===== src/rtl/btn_pkg.sv =====
// Shared constants and types for the push-button conditioning front end.
package btn_pkg;

  localparam int BTN_L = 0;
  localparam int BTN_R = 1;
  localparam int BTN_C = 2;

  // 100 MHz board defaults: 10 ms debounce, repeat disabled, 250 ms repeat period
  localparam int N_BTN_DEF           = 3;
  localparam int DEBOUNCE_CYCLES_DEF = 1_000_000;
  localparam int REPEAT_DELAY_DEF    = 0;
  localparam int REPEAT_PERIOD_DEF   = 25_000_000;

  typedef enum logic [1:0] {IDLE, HOLD, REPEAT} rep_state_t;

  // The repeat timer only has to reach max(delay, period) - 1
  function automatic int timer_w(input int delay, input int period);
    int m;
    m = (delay > period) ? delay : period;
    return (m > 1) ? $clog2(m) : 1;
  endfunction

endpackage


===== src/rtl/btn_channel.sv =====
// One button: two-flop synchroniser, debounce, press-edge detect and hold-to-repeat.
module btn_channel
  import btn_pkg::*;
#(
  parameter int DEBOUNCE_CYCLES = DEBOUNCE_CYCLES_DEF,
  parameter int REPEAT_DELAY    = REPEAT_DELAY_DEF,
  parameter int REPEAT_PERIOD   = REPEAT_PERIOD_DEF
) (
  input  logic clk,
  input  logic reset,
  input  logic raw,
  output logic level,
  output logic pulse
);

  localparam int CW = $clog2(DEBOUNCE_CYCLES + 1);
  localparam int TW = timer_w(REPEAT_DELAY, REPEAT_PERIOD);
  localparam logic [CW-1:0] DB_LAST  = CW'(DEBOUNCE_CYCLES - 1);
  localparam logic [TW-1:0] DLY_LAST = TW'(REPEAT_DELAY - 1);
  localparam logic [TW-1:0] PER_LAST = TW'(REPEAT_PERIOD - 1);
  localparam bit REPEAT_EN = (REPEAT_DELAY != 0);

  logic          sync_p0;
  logic          sync_p1;
  logic          stable;
  logic [CW-1:0] cnt;

  // Stage p0/p1: synchroniser; stable flips after DEBOUNCE_CYCLES consecutive mismatches
  always_ff @(posedge clk or posedge reset) begin
    if (reset) begin
      sync_p0 <= 1'b0;
      sync_p1 <= 1'b0;
      stable  <= 1'b0;
      cnt     <= '0;
    end else begin
      sync_p0 <= raw;
      sync_p1 <= sync_p0;
      if (sync_p1 == stable) begin
        cnt <= '0;
      end else if (cnt == DB_LAST) begin
        stable <= ~stable;
        cnt    <= '0;
      end else begin
        cnt <= cnt + CW'(1);
      end
    end
  end

  rep_state_t    state;
  logic [TW-1:0] timer;
  logic          press;
  logic          fall;

  assign press = stable & ~level;
  assign fall  = ~stable & level;

  // Output stage: registered level, press strobe and repeat FSM
  always_ff @(posedge clk or posedge reset) begin
    if (reset) begin
      state <= IDLE;
      timer <= '0;
      level <= 1'b0;
      pulse <= 1'b0;
    end else begin
      level <= stable;
      pulse <= press;
      if (REPEAT_EN) begin
        case (state)
          IDLE: begin
            if (press) begin
              state <= HOLD;
              timer <= '0;
            end
          end
          HOLD: begin
            if (fall) begin
              state <= IDLE;
              timer <= '0;
            end else if (timer == DLY_LAST) begin
              pulse <= 1'b1;
              state <= REPEAT;
              timer <= '0;
            end else begin
              timer <= timer + TW'(1);
            end
          end
          REPEAT: begin
            if (fall) begin
              state <= IDLE;
              timer <= '0;
            end else if (timer == PER_LAST) begin
              pulse <= 1'b1;
              timer <= '0;
            end else begin
              timer <= timer + TW'(1);
            end
          end
          default: begin
            state <= IDLE;
            timer <= '0;
          end
        endcase
      end
    end
  end

endmodule


===== src/rtl/btn_conditioner.sv =====
// Conditions N_BTN raw push-buttons into debounced levels and single-cycle press pulses.
module btn_conditioner
  import btn_pkg::*;
#(
  parameter int N_BTN           = N_BTN_DEF,
  parameter int DEBOUNCE_CYCLES = DEBOUNCE_CYCLES_DEF,
  parameter int REPEAT_DELAY    = REPEAT_DELAY_DEF,
  parameter int REPEAT_PERIOD   = REPEAT_PERIOD_DEF
) (
  input  logic             clk,
  input  logic             reset,
  input  logic [N_BTN-1:0] btn_raw,
  output logic [N_BTN-1:0] btn_level,
  output logic [N_BTN-1:0] btn_pulse
);

  for (genvar i = 0; i < N_BTN; i++) begin : g_ch
    btn_channel #(
      .DEBOUNCE_CYCLES(DEBOUNCE_CYCLES),
      .REPEAT_DELAY   (REPEAT_DELAY),
      .REPEAT_PERIOD  (REPEAT_PERIOD)
    ) u_ch (
      .clk  (clk),
      .reset(reset),
      .raw  (btn_raw[i]),
      .level(btn_level[i]),
      .pulse(btn_pulse[i])
    );
  end

endmodule


===== config.mk =====
export PLATFORM = ihp-sg13g2
export DESIGN_NAME = btn_conditioner
export DESIGN_NICKNAME = d
export VERILOG_FILES = /design/src/rtl/btn_pkg.sv /design/src/rtl/btn_channel.sv /design/src/rtl/btn_conditioner.sv
export SDC_FILE = /design/constraint.sdc
export NUM_CORES = 1
export LEC_CHECK = 0
export ABC_AREA = 1
export BUFFER_PORTS_ARGS = -buffer_cell sg13g2_buf_2
export CORE_UTILIZATION = 26
export DETAILED_ROUTE_END_ITERATION = 8
export PLACE_DENSITY = 0.52
export SYNTH_ARGS = -nofsm -noshare
export SYNTH_HDL_FRONTEND = slang
export SYNTH_SLANG_ARGS = --single-unit

===== constraint.sdc =====
create_clock -name clk -period 2 [get_ports clk]
set_input_delay 0.2 -clock clk [delete_from_list [all_inputs] [get_ports clk]]
set_output_delay 0.2 -clock clk [all_outputs]
set_load 0.005 [all_outputs]

Word level (Yosys, flattened, before mapping)
Index checks and enable logic that the tools add are counted.
{"block": "totals", "mem_count": 0, "in_bits": 5, "elab_cells": 48, "register_bits": 75, "latchBits": 0, "rom_bits": 0, "ram_bits": 0}
{"block": "op_classes", "bitwise": 12, "order_cmp": 0, "addsub": 3, "eq_ne": 6, "reduce_logical": 3, "multipliers": 0, "n_div": 0, "muxes": 6, "shifts": 0}
{"operator": "$mux 20", "count": 6}
{"operator": "$add 20x1->20 const B", "count": 3}
{"operator": "$eq 20x20->1 const B", "count": 3}
{"operator": "$not 1->1", "count": 9}
{"operator": "$reduce_and 2->1", "count": 3}
{"operator": "$and 1x1->1", "count": 3}
{"operator": "$eq 1x1->1", "count": 3}

Longest topological paths before layout
Gate-level depths: netlist of the first run.
{"block": "logic_depth", "word_depth": 3, "ltp_mapped": 16, "mapped_depth_nobuf": 16}

Cells and area by module
A second synthesis of the first run with hierarchy kept.
{"block": "unflattened", "cells_unflattened": 339, "area_unflattened_um2": 5922.2}
{"mod": "btn_channel", "cells_per_inst": 113, "n_inst": 3, "area_per_inst_um2": 1974.1, "seq_area_each_um2": 1224.7}

Least setup slack after synthesis of the first run
OpenSTA, ideal clock, no wires.
{"block": "synth_timing", "path_type": "reg-to-reg", "from": "reg g_ch[1].u_ch.cnt[0]", "to": "reg g_ch[1].u_ch.cnt[19]", "path_slack_ps": 450, "t_arrival_ps": 1422, "period_less_slack_ps": 1550, "n_path_buf": 0, "stages_incl_launch_ff": 11, "setup_ps": 128, "cell_sequence": "dfrbpq_1 > nand2_2 > nor3_2 > nand4_1 > nor3_2 > nand3_1 > nor3_2 > nand3_1 > nor3_2 > nand3_1 > a21oi_1"}
{"block": "synth_via", "elab_chain_cells": 3, "word_cells_on_any_way": 4, "cone_classes": "1 x add/sub; 1 x eq/ne; 2 x mux"}
{"item": "start: declaration", "line": "btn_channel.sv:26", "source": "logic [CW-1:0] cnt;"}
{"item": "start signal: assignment", "line": "btn_channel.sv:44", "source": "cnt <= cnt + CW'(1);"}
{"item": "$add 20x1->20 or $eq 20x20->1 (tied branches)", "line": "btn_channel.sv:44, btn_channel.sv:40"}
{"item": "$mux 20 (*)", "line": "btn_channel.sv:40", "source": "end else if (cnt == DB_LAST) begin"}
{"item": "$mux 20 (*)", "line": "btn_channel.sv:38", "source": "if (sync_p1 == stable) begin"}
Mark *: on every way between the ends. The rest lies on a longest branch, timed or not.
A chain may end at the register's enable or synchronous reset.

Worst setup path after layout of the first run
{"block": "layout_timing", "from": "reg g_ch[1].u_ch.cnt[0]", "to": "reg g_ch[1].u_ch.cnt[17]"}
Same word-level chain as after synthesis.

==> reports/metrics.yaml, run 1 <==
routed_wire_length_per_instance_um: 19.7
worst_clock_skew_ps: 4.23
taps_inserted: 0
setup_viol: 0
synthTopCellsByArea: "sg13g2_dfrbpq_1, sg13g2_nor3_1, sg13g2_nor2_1"
syn-cell-area_um2: 5920
totalNegativeSetupSlack_ps: 0
violations: "fanout limit"
yosysTopAreaCell: "sg13g2_dfrbpq_1"
syn_inst: 345
gp_congestion: 0.443
cp_max_fo: 6
critical_path_required_ps: 2170
number_of_port_buffers: 10
synthDominantCellAreaShare: 0.621
timing.critical_path.slowest_stage_cell: "sg13g2_nor3_2"
placed_area_um2: 6060
grt_pass1_wl_um: 13300
path_cells: "nand2_2 -> nor3_2 -> nand4_1 -> nor3_2 -> nand3_1 -> nor3_2 -> nand3_1 -> nor3_2 -> buf_1 -> xnor2_1 -> nor2_1"
tritoncts: "built"
worst_path_clk_slew_ps: 30
initial_utilization: 0.267
outcome: "finished with violations"
areaGrowthSynthToFinish_pct: 17.6
die-width_um: 186
grt_pass1_vias: 2362
stdcell_area_um2: 6960
design.portCount: 11
maximum_number_of_pins_on_one_net_before_global_route_repair: 17
first_iter_violations: 118
pwrdens_nw_per_um2: 546
post-dp-hpwl_um: 5600
postRouteAntennaNets: 0
finalWorstPathRequiredPeriod_ps: 1840
yosys_register_bits: 75
finalWorstSetupSlack_ps: 156
hold_viol: 0
fraction_of_final_layout_cells_with_drive_strength_greater_than_1: 0.129
clk_latency_ps: 290
ys.warnings.count: 1
vias: 2274
capturing_element_type_of_the_critical_path: "flop"
syn-num-nets: 350
cts_num_sinks: 75
die_area_um2: 34500
max_cap_viol_count: 0
post-route-period-util: 0.922
overall_overflow_remaining_after_global_route: 0
cts_max_path_buffers: 2
arrival_ps: 2020
drv_slew: 0
initial_antenna_violation_count: 0
timing.critical_path.mode_cell: "sg13g2_nor3_2"
clock_tree.root_cell: "sg13g2_buf_8"
floorplan.rows: 39
drv_fanout: 1
final_nets: 398
grt_use_total: 0.0337
number_of_buffer_and_inverter_instances_along_the_worst_setup_path: 1
viasPerCell: 5.74
cts_inserted_buffers: 17
dr.pass1.iters: 4
number_of_different_library_cells_in_the_post_synthesis_netlist: 22
worst_hold_path_type: "flop to flop"
place_ws_ps: 205
detail_route.drc_violations: 0
setup.worst_path.start_class: "flop"
postRouteWirelength_um: 7800
max_slew.worst_pin.slew_ps: 223
ir_drop_v: 0.00853
syn-mean-instance-area_um2: 17.2
antenna_cells: 0
cpPeakStageDelay_ps: 210
htree_levels: 4
std_cell_core_area_um2: 22100
synth-seq-area-share: 0.621
path_delay_family: "simple AND/OR/NAND/NOR gates"
clock.fmax_mhz: 542
die_h_um: 186
static-leakage-power_nw: 989
fillCellCount: 1439
slew_margin_rel: 0.911
worst-setup-path-type: "flop to flop"
## worst register-to-register path, delay by kind of cell, from the launching register on
family / cells / stage delay (ps)
and+or+nand+nor: 9 / 1330
DFF: 1 / 200
xor gates and xnor gates: 1 / 90
buffers and inverters: 1 / 120
## cell families after synthesis
kind of cell / share of synthesized area
flip-flops: 0.621
AO/OA/AOI/OAI: 0.00766
AND/OR/NAND/NOR: 0.296
buffers and inverters: 0.0561
XOR/XNOR: 0.00981
multiplexers: 0.00920
## stage by stage
step	std cells	utilization	total power, mW	hold slack, ps
finish	396	0.314	3.80	191
global route	396	0.314	3.90	197
CTS	386	0.311	3.83	192
detailed placement	361	0.273	2.12	184
global placement	361	0.273	2.12	186
floorplan	345	-	2.10	184
## where the power goes
group          internal [mW]  total [mW]  switching (mW)
sequential              2.05        2.05         0.00682
clock                   1.20        1.69           0.492
combinational         0.0170      0.0553          0.0383
total                   3.26        3.80           0.537
## registers in the layout (all words and copies together), names as in the netlist
signal,flops
g_ch.u_ch.cnt,60
g_ch.u_ch.level,3
g_ch.u_ch.pulse,3
g_ch.u_ch.stable,3
g_ch.u_ch.sync_p0,3
g_ch.u_ch.sync_p1,3
## final cells by class
cell class                 count  area [µm²]  share of cell area
inverter                      49         267              0.0383
multi-input combinational    212        1920               0.275
timing repair buffer          38         325              0.0467
clock inverter                 5        27.2             0.00391
clock buffer                  17         749               0.108
sequential                    75        3670               0.528
## metal layers
layer   vias to the layer above  global-route usage  wire [µm]
Metal2                      991              0.0811       4210
Metal5                        -                   0          0
Metal3                       19              0.0560       3490
Metal4                        0                   0         97
Metal1                     1264                   -          -
## final timing paths
kind,start,end,slack [ps],cells past startpoint
setup reg to reg,g_ch[1].u_ch.cnt[0]$_DFF_PP0_,g_ch[1].u_ch.cnt[17]$_DFF_PP0_,160,11
min in group asynchronous,reset,g_ch[2].u_ch.cnt[10]$_DFF_PP0_,240,2
hold reg to reg,g_ch[1].u_ch.sync_p0$_DFF_PP0_,g_ch[1].u_ch.sync_p1$_DFF_PP0_,190,0
hold / removal,g_ch[1].u_ch.sync_p0$_DFF_PP0_,g_ch[1].u_ch.sync_p1$_DFF_PP0_,190,0
max in group asynchronous,reset,g_ch[0].u_ch.sync_p1$_DFF_PP0_,1180,5
setup / recovery,g_ch[1].u_ch.cnt[0]$_DFF_PP0_,g_ch[1].u_ch.cnt[17]$_DFF_PP0_,160,11
## cells in the final DEF (no fill, tap or decap), drive strengths merged, types with 3 or more instances in the layout
cell type / count
nand4: 6
nand2: 30
dlygate4sd3: 3
xor2: 3
nor2b: 13
inv: 54
buf: 52
dfrbpq: 75
mux2: 3
nor4: 3
a21oi: 4
nor2: 70
nand3: 10
nor3: 62
## Yosys cell counts
cell and instances:
sg13g2_nand2_2 6, sg13g2_dfrbpq_1 75, sg13g2_nand3_1 10, sg13g2_nor2_2 1
sg13g2_nor4_1 3, sg13g2_nand4_1 6, sg13g2_nor3_1 56, sg13g2_and3_1 2
sg13g2_nor2b_1 5, sg13g2_a21oi_1 4, sg13g2_nor2_1 69, sg13g2_nand2_1 24
sg13g2_xnor2_1 1, sg13g2_nand2b_1 2, sg13g2_inv_1 49, sg13g2_mux2_1 3
sg13g2_xor2_1 3, sg13g2_and2_1 2, sg13g2_o21ai_1 1, sg13g2_nor3_2 6
sg13g2_buf_1 9, sg13g2_nor2b_2 8
## timing repair
action / in CTS / in global routing
hold buffers: 3 / 0
gates resized for setup: 0 / 1
endpoints found under the setup margin: 0 / 4
endpoints found under the hold margin: 3 / 0
setup buffers: 0 / 10
Power figures use the tool's default switching activity.
==> run 2, diff against run 1 <==
--- a/config.mk
+++ b/config.mk
@@ -7,9 +7,11 @@
 export LEC_CHECK = 0
 export ABC_AREA = 1
 export BUFFER_PORTS_ARGS = -buffer_cell sg13g2_buf_2
+export CORE_ASPECT_RATIO = 0.7
 export CORE_UTILIZATION = 26
 export DETAILED_ROUTE_END_ITERATION = 8
-export PLACE_DENSITY = 0.52
+export MAX_ROUTING_LAYER = Metal4
+export PLACE_DENSITY = 0.53
 export SYNTH_ARGS = -nofsm -noshare
 export SYNTH_HDL_FRONTEND = slang
 export SYNTH_SLANG_ARGS = --single-unit
==> constraint.sdc (replaced) <==
create_clock -name clk -period 1.49 [get_ports clk]
set_input_delay 0.149 -clock clk [delete_from_list [all_inputs] [get_ports clk]]
set_output_delay 0.149 -clock clk [all_outputs]
set_load 0.005 [all_outputs]
==> reports/metrics.yaml, run 2 (same netlist as run 1, synthesis figures left out) <==
violations: "fanout limit, setup timing"
critical_path_required_ps: 1650
fraction_of_final_layout_cells_with_drive_strength_greater_than_1: 0.200
antenna_cells: 0
fin_hold_ws_ps: 74.9
setup.worst_path.start_class: "flop"
grt_setup_unrepaired: "true"
dr.pass1.iters: 4
ir_drop_v: 0.0112
detailroute.wirelength.metal3_um: 3810
tritoncts: "built"
max_reg_flops: 60
design.portCount: 11
path_cells: "nand3_1 -> nor2b_2 -> nand2_2 -> nor2b_2 -> nand3_1 -> nor2_2 -> nand2_2 -> nor2b_2 -> nand2_2 -> nor3_2 -> nand3_1 -> buf_4 -> buf_1 -> inv_2 -> nor2_2 -> nor3_2"
worst_path_clk_slew_ps: 30
postRouteAntennaNets: 0
total_power_mw: 5.22
max_flop_register: "g_ch.u_ch.cnt"
mostFrequentLayoutCells: "sg13g2_buf_1, sg13g2_dfrbpq_1, sg13g2_nor2_1, sg13g2_inv_1, sg13g2_nor3_1"
max_slew.worst_pin.slew_ps: 262
max_cap_viol_count: 0
number_of_port_buffers: 10
grt_pass1_wl_um: 14900
postRouteWirelength_um: 8800
capturing_element_type_of_the_critical_path: "flop"
finalWorstPathRequiredPeriod_ps: 1570
die_h_um: 161
cts_max_path_buffers: 2
dp.cells: 391
placed_area_um2: 6290
drv_fanout: 1
std_cell_core_area_um2: 22500
timing.critical_path.slowest_stage_cell: "sg13g2_dfrbpq_2"
cts_num_sinks: 75
final_cell_count_no_fill: 469
viasPerCell: 5.38
cp_max_fo: 4
htree_levels: 4
totalNegativeSetupSlack_ps: -588
setup_viol: 11
place_ws_ps: -65.9
slew_margin_rel: 0.896
clk_latency_ps: 290
layout.cells.most_common: "sg13g2_buf_1"
hold_viol: 0
clock.fmax_mhz: 639
worst-setup-path-type: "flop to flop"
clock_tree.root_cell: "sg13g2_buf_8"
grt_pass1_vias: 2705
worst_clock_skew_ps: 4.92
final_nets: 461
floorplan.rows: 33
outcome: "finished with violations"
stdcell_area_um2: 7660
wl_metal2_um: 4900
grt_use_total: 0.0516
areaGrowthSynthToFinish_pct: 29.4
finalWorstSetupSlack_ps: -76.0
detail_route.drc_violations: 0
vias: 2522
arrival_ps: 1730
cts_inserted_buffers: 17
worst_hold_path_type: "primary input to async pin"
static-leakage-power_nw: 967
detailed_routed_wire_length_on_metal4_um: 95
postLayoutCoreUtil: 0.341
gp_congestion: 0.542
die-width_um: 215
maximum_number_of_pins_on_one_net_before_global_route_repair: 17
drv_slew: 0
die_area_um2: 34700
taps_inserted: 0
initial_utilization: 0.264
post-dp-hpwl_um: 5760
first_iter_violations: 83
overall_overflow_remaining_after_global_route: 0
routed_wire_length_per_instance_um: 18.8
post-route-period-util: 1.05
pwrdens_nw_per_um2: 681
cpPeakStageDelay_ps: 180
initial_antenna_violation_count: 0
==> run 2: cell count changes in the layout (fill, tap and decap cells not counted), moves of 6 or more <==
cell	change
sg13g2_nor3_2	+13
sg13g2_inv_1	-7
sg13g2_nor3_1	-13
sg13g2_buf_2	+6
sg13g2_dfrbpq_2	+6
sg13g2_buf_1	+66
sg13g2_inv_2	+7
sg13g2_dfrbpq_1	-6
==> run 2: routing by layer <==
metal | vias up | part of all wire | GRT usage
Metal5 | - | 0 | -
Metal4 | 0 | 0.011 | 0.000505
Metal3 | 19 | 0.43 | 0.0627
Metal2 | 1096 | 0.56 | 0.0888
Metal1 | 1407 | - | -
==> run 2: worst max-delay path: cells and delay by family, from the launching register on <==
family / cells / cell delay [ps]
buffers and inverters: 3 / 210
DFF: 1 / 180
and+or+nand+nor: 13 / 1040
==> run 2: area by class of cell <==
class,instances,area (µm²)
Fill cell,1444,14800
Sequential cell,75,3690
Multi-Input combinational cell,212,2050
Clock buffer,27,822
Timing Repair Buffer,101,800
Inverter,49,279
Clock inverter,5,27.2
==> run 2: power by group <==
group          switching [mW]  internal, mW
sequential            0.00741          2.75
combinational          0.0582        0.0290
clock                   0.685          1.69
total                   0.750          4.47
==> run 2: path summary, 6_finish.rpt <==
check	startpoint	end	slack [ps]	cells after the start
worst max-delay path	g_ch[0].u_ch.cnt[2]$_DFF_PP0_	g_ch[0].u_ch.cnt[16]$_DFF_PP0_	-80	16
worst min-delay path	reset	g_ch[0].u_ch.sync_p0$_DFF_PP0_	70	2
worst max register to register	g_ch[0].u_ch.cnt[2]$_DFF_PP0_	g_ch[0].u_ch.cnt[16]$_DFF_PP0_	-80	16
worst min register to register	g_ch[1].u_ch.sync_p0$_DFF_PP0_	g_ch[1].u_ch.sync_p1$_DFF_PP0_	190	0
max in group asynchronous	reset	g_ch[0].u_ch.cnt[1]$_DFF_PP0_	970	4
min in group clk	g_ch[1].u_ch.sync_p0$_DFF_PP0_	g_ch[1].u_ch.sync_p1$_DFF_PP0_	190	0
==> run 2: timing repair <==
item | CTS | global route
resized for setup | 9 | 27
hold buffers | 3 | 0
pin swaps | 7 | 19
hold endpoints to repair | 3 | 0
setup buffers | 50 | 10
endpoints found under the setup margin | 11 | 28
==> run 3, diff against run 2 <==
--- a/config.mk
+++ b/config.mk
@@ -9,7 +9,9 @@
 export BUFFER_PORTS_ARGS = -buffer_cell sg13g2_buf_2
 export CORE_ASPECT_RATIO = 0.7
 export CORE_UTILIZATION = 26
+export CTS_CLUSTER_DIAMETER = 40
 export DETAILED_ROUTE_END_ITERATION = 8
+export GPL_TIMING_DRIVEN = 0
 export MAX_ROUTING_LAYER = Metal4
 export PLACE_DENSITY = 0.53
 export SYNTH_ARGS = -nofsm -noshare
==> constraint.sdc (replaced) <==
create_clock -name clk -period 1.3 [get_ports clk]
set_input_delay 0.13 -clock clk [delete_from_list [all_inputs] [get_ports clk]]
set_output_delay 0.13 -clock clk [all_outputs]
set_load 0.005 [all_outputs]
==> reports/metrics.yaml, run 3 (same netlist as run 1, synthesis figures left out) <==
outcome: "finished with violations"
violations: "fanout limit, setup timing"
dr.pass1.iters: 4
gp_congestion: 0.538
initial_utilization: 0.264
slew_margin_rel: 0.904
max_slew.worst_pin.slew_ps: 240
areaGrowthSynthToFinish_pct: 36.9
post-route-period-util: 1.29
setup_viol: 27
tritoncts: "built"
final_cell_count_no_fill: 501
cp_max_fo: 4
routed_wire_length_per_instance_um: 20.0
postRouteAntennaNets: 0
worst-setup-path-type: "flop to flop"
floorplan.rows: 33
drv_slew: 0
grt_pass1_vias: 2988
timing.critical_path.slowest_stage_cell: "sg13g2_dfrbpq_2"
cts_num_sinks: 75
worst_path_clk_slew_ps: 30
capturing_element_type_of_the_critical_path: "flop"
max_cap_viol_count: 0
die_h_um: 161
clock_tree.root_cell: "sg13g2_buf_8"
total_power_mw: 6.00
r2r-start: "g_ch[0].u_ch.cnt[0]$_DFF_PP0_"
htree_levels: 4
clock.fmax_mhz: 594
post-dp-hpwl_um: 5850
grt_setup_unrepaired: "true"
max_reg_flops: 60
mostFrequentLayoutCells: "sg13g2_buf_1, sg13g2_dfrbpq_1, sg13g2_nor2_1, sg13g2_inv_1, sg13g2_nor3_1"
critical_path_required_ps: 1480
number_of_port_buffers: 10
maximum_number_of_pins_on_one_net_before_global_route_repair: 17
postRouteWirelength_um: 10000
setup.worst_path.start_class: "flop"
arrival_ps: 1860
worst_hold_path_type: "primary input to async pin"
drv_fanout: 1
detail_route.drc_violations: 0
grt_pass1_wl_um: 17600
vias: 2667
static-leakage-power_nw: 944
std_cell_core_area_um2: 22500
postLayoutCoreUtil: 0.361
totalNegativeSetupSlack_ps: -6940
pwrdens_nw_per_um2: 740
hold_viol: 0
ir_drop_v: 0.00742
viasPerCell: 5.32
antenna_cells: 0
initial_antenna_violation_count: 0
dp.cells: 371
die_area_um2: 34700
cpPeakStageDelay_ps: 180
first_iter_violations: 140
die-width_um: 215
grt_use_total: 0.0613
design.portCount: 11
fraction_of_final_layout_cells_with_drive_strength_greater_than_1: 0.275
overall_overflow_remaining_after_global_route: 0
finalWorstSetupSlack_ps: -382
worst_setup_path_startpoint: "g_ch[0].u_ch.cnt[0]$_DFF_PP0_"
worst_clock_skew_ps: 4.74
path_delay_family: "simple AND/OR/NAND/NOR gates"
path_cells: "nand3_1 -> nor2b_2 -> nand2_2 -> nor2b_2 -> nand3_1 -> nor2_2 -> buf_2 -> nand2_2 -> nor2b_2 -> nand2_2 -> nor3_2 -> nand3_1 -> buf_4 -> nor3_2 -> buf_2 -> nor3_2"
finalWorstPathRequiredPeriod_ps: 1680
taps_inserted: 0
number_of_buffer_and_inverter_instances_along_the_worst_setup_path: 3
final_nets: 495
fillCellCount: 1436
clk_latency_ps: 290
cts_inserted_buffers: 17
layout.cells.most_common: "sg13g2_buf_1"
max_flop_register: "g_ch.u_ch.cnt"
cts_max_path_buffers: 2
## run 3: cell count changes in the layout (fill, tap and decap cells not counted), sizes merged
cell  previous run  this run
buf            125       157
## run 3: worst reg2reg max path, stage delays in order (launching register included)
cell and delay, ps:
sg13g2_dfrbpq_2 180, sg13g2_nand3_1 150, sg13g2_nor2b_2 100, sg13g2_nand2_2 70
sg13g2_nor2b_2 60, sg13g2_nand3_1 130, sg13g2_nor2_2 90, sg13g2_buf_2 90
sg13g2_nand2_2 50, sg13g2_nor2b_2 70, sg13g2_nand2_2 70, sg13g2_nor3_2 80
sg13g2_nand3_1 90, sg13g2_buf_4 100, sg13g2_nor3_2 100, sg13g2_buf_2 100
sg13g2_nor3_2 30
## run 3: metrics by stage
step / setup slack [ps] / cell area, µm² / hold slack (ps)
CTS: -407 / 8060 / 192
finish: -382 / 8100 / 184
global route: -535 / 8100 / 201
global placement: -503 / 6040 / 185
floorplan: -240 / 5950 / 162
detailed placement: -528 / 6150 / 184
## run 3: cell type report
class,instances,area [µm²],share of cell area
multi-input cells,212,2150,0.265
flip-flops and latches,75,3690,0.455
clock inverters,5,27.2,0.00336
repair buffers,126,1080,0.133
inverters,49,298,0.0367
clock buffers,25,807,0.0996
plain buffers,9,65.3,0.00806
## run 3: power breakdown
part / internal [mW] / switching, mW
registers: 3.15 / 0.00879
logic: 0.0391 / 0.0730
clock network: 1.92 / 0.805
## run 3: path summary, 6_finish.rpt
check	endpoint	slack [ps]	cells after the start
setup / recovery	g_ch[0].u_ch.cnt[18]$_DFF_PP0_	-380	16
hold / removal	g_ch[0].u_ch.cnt[19]$_DFF_PP0_	180	3
setup reg to reg	g_ch[0].u_ch.cnt[18]$_DFF_PP0_	-380	16
hold reg to reg	g_ch[0].u_ch.sync_p1$_DFF_PP0_	190	0
max in group asynchronous	g_ch[0].u_ch.cnt[6]$_DFF_PP0_	370	6
min in group clk	g_ch[0].u_ch.sync_p1$_DFF_PP0_	190	0
## run 3: what timing repair did
action | in CTS | in global routing
hold endpoints to repair | 3 | 0
setup endpoints to repair | 26 | 47
hold buffers | 3 | 0
resized for setup | 32 | 54
setup buffers | 132 | 24
pin swaps | 36 | 29
## run 3: layer usage
| metal | vias to the layer above | GRT usage | routed length (µm) |
|---|---|---|---|
| Metal1 | 1469 | - | - |
| Metal2 | 1161 | 0.109 | 5420 |
| Metal3 | 37 | 0.0718 | 4430 |
| Metal4 | 0 | 0 | 187 |
| Metal5 | - | - | 0 |
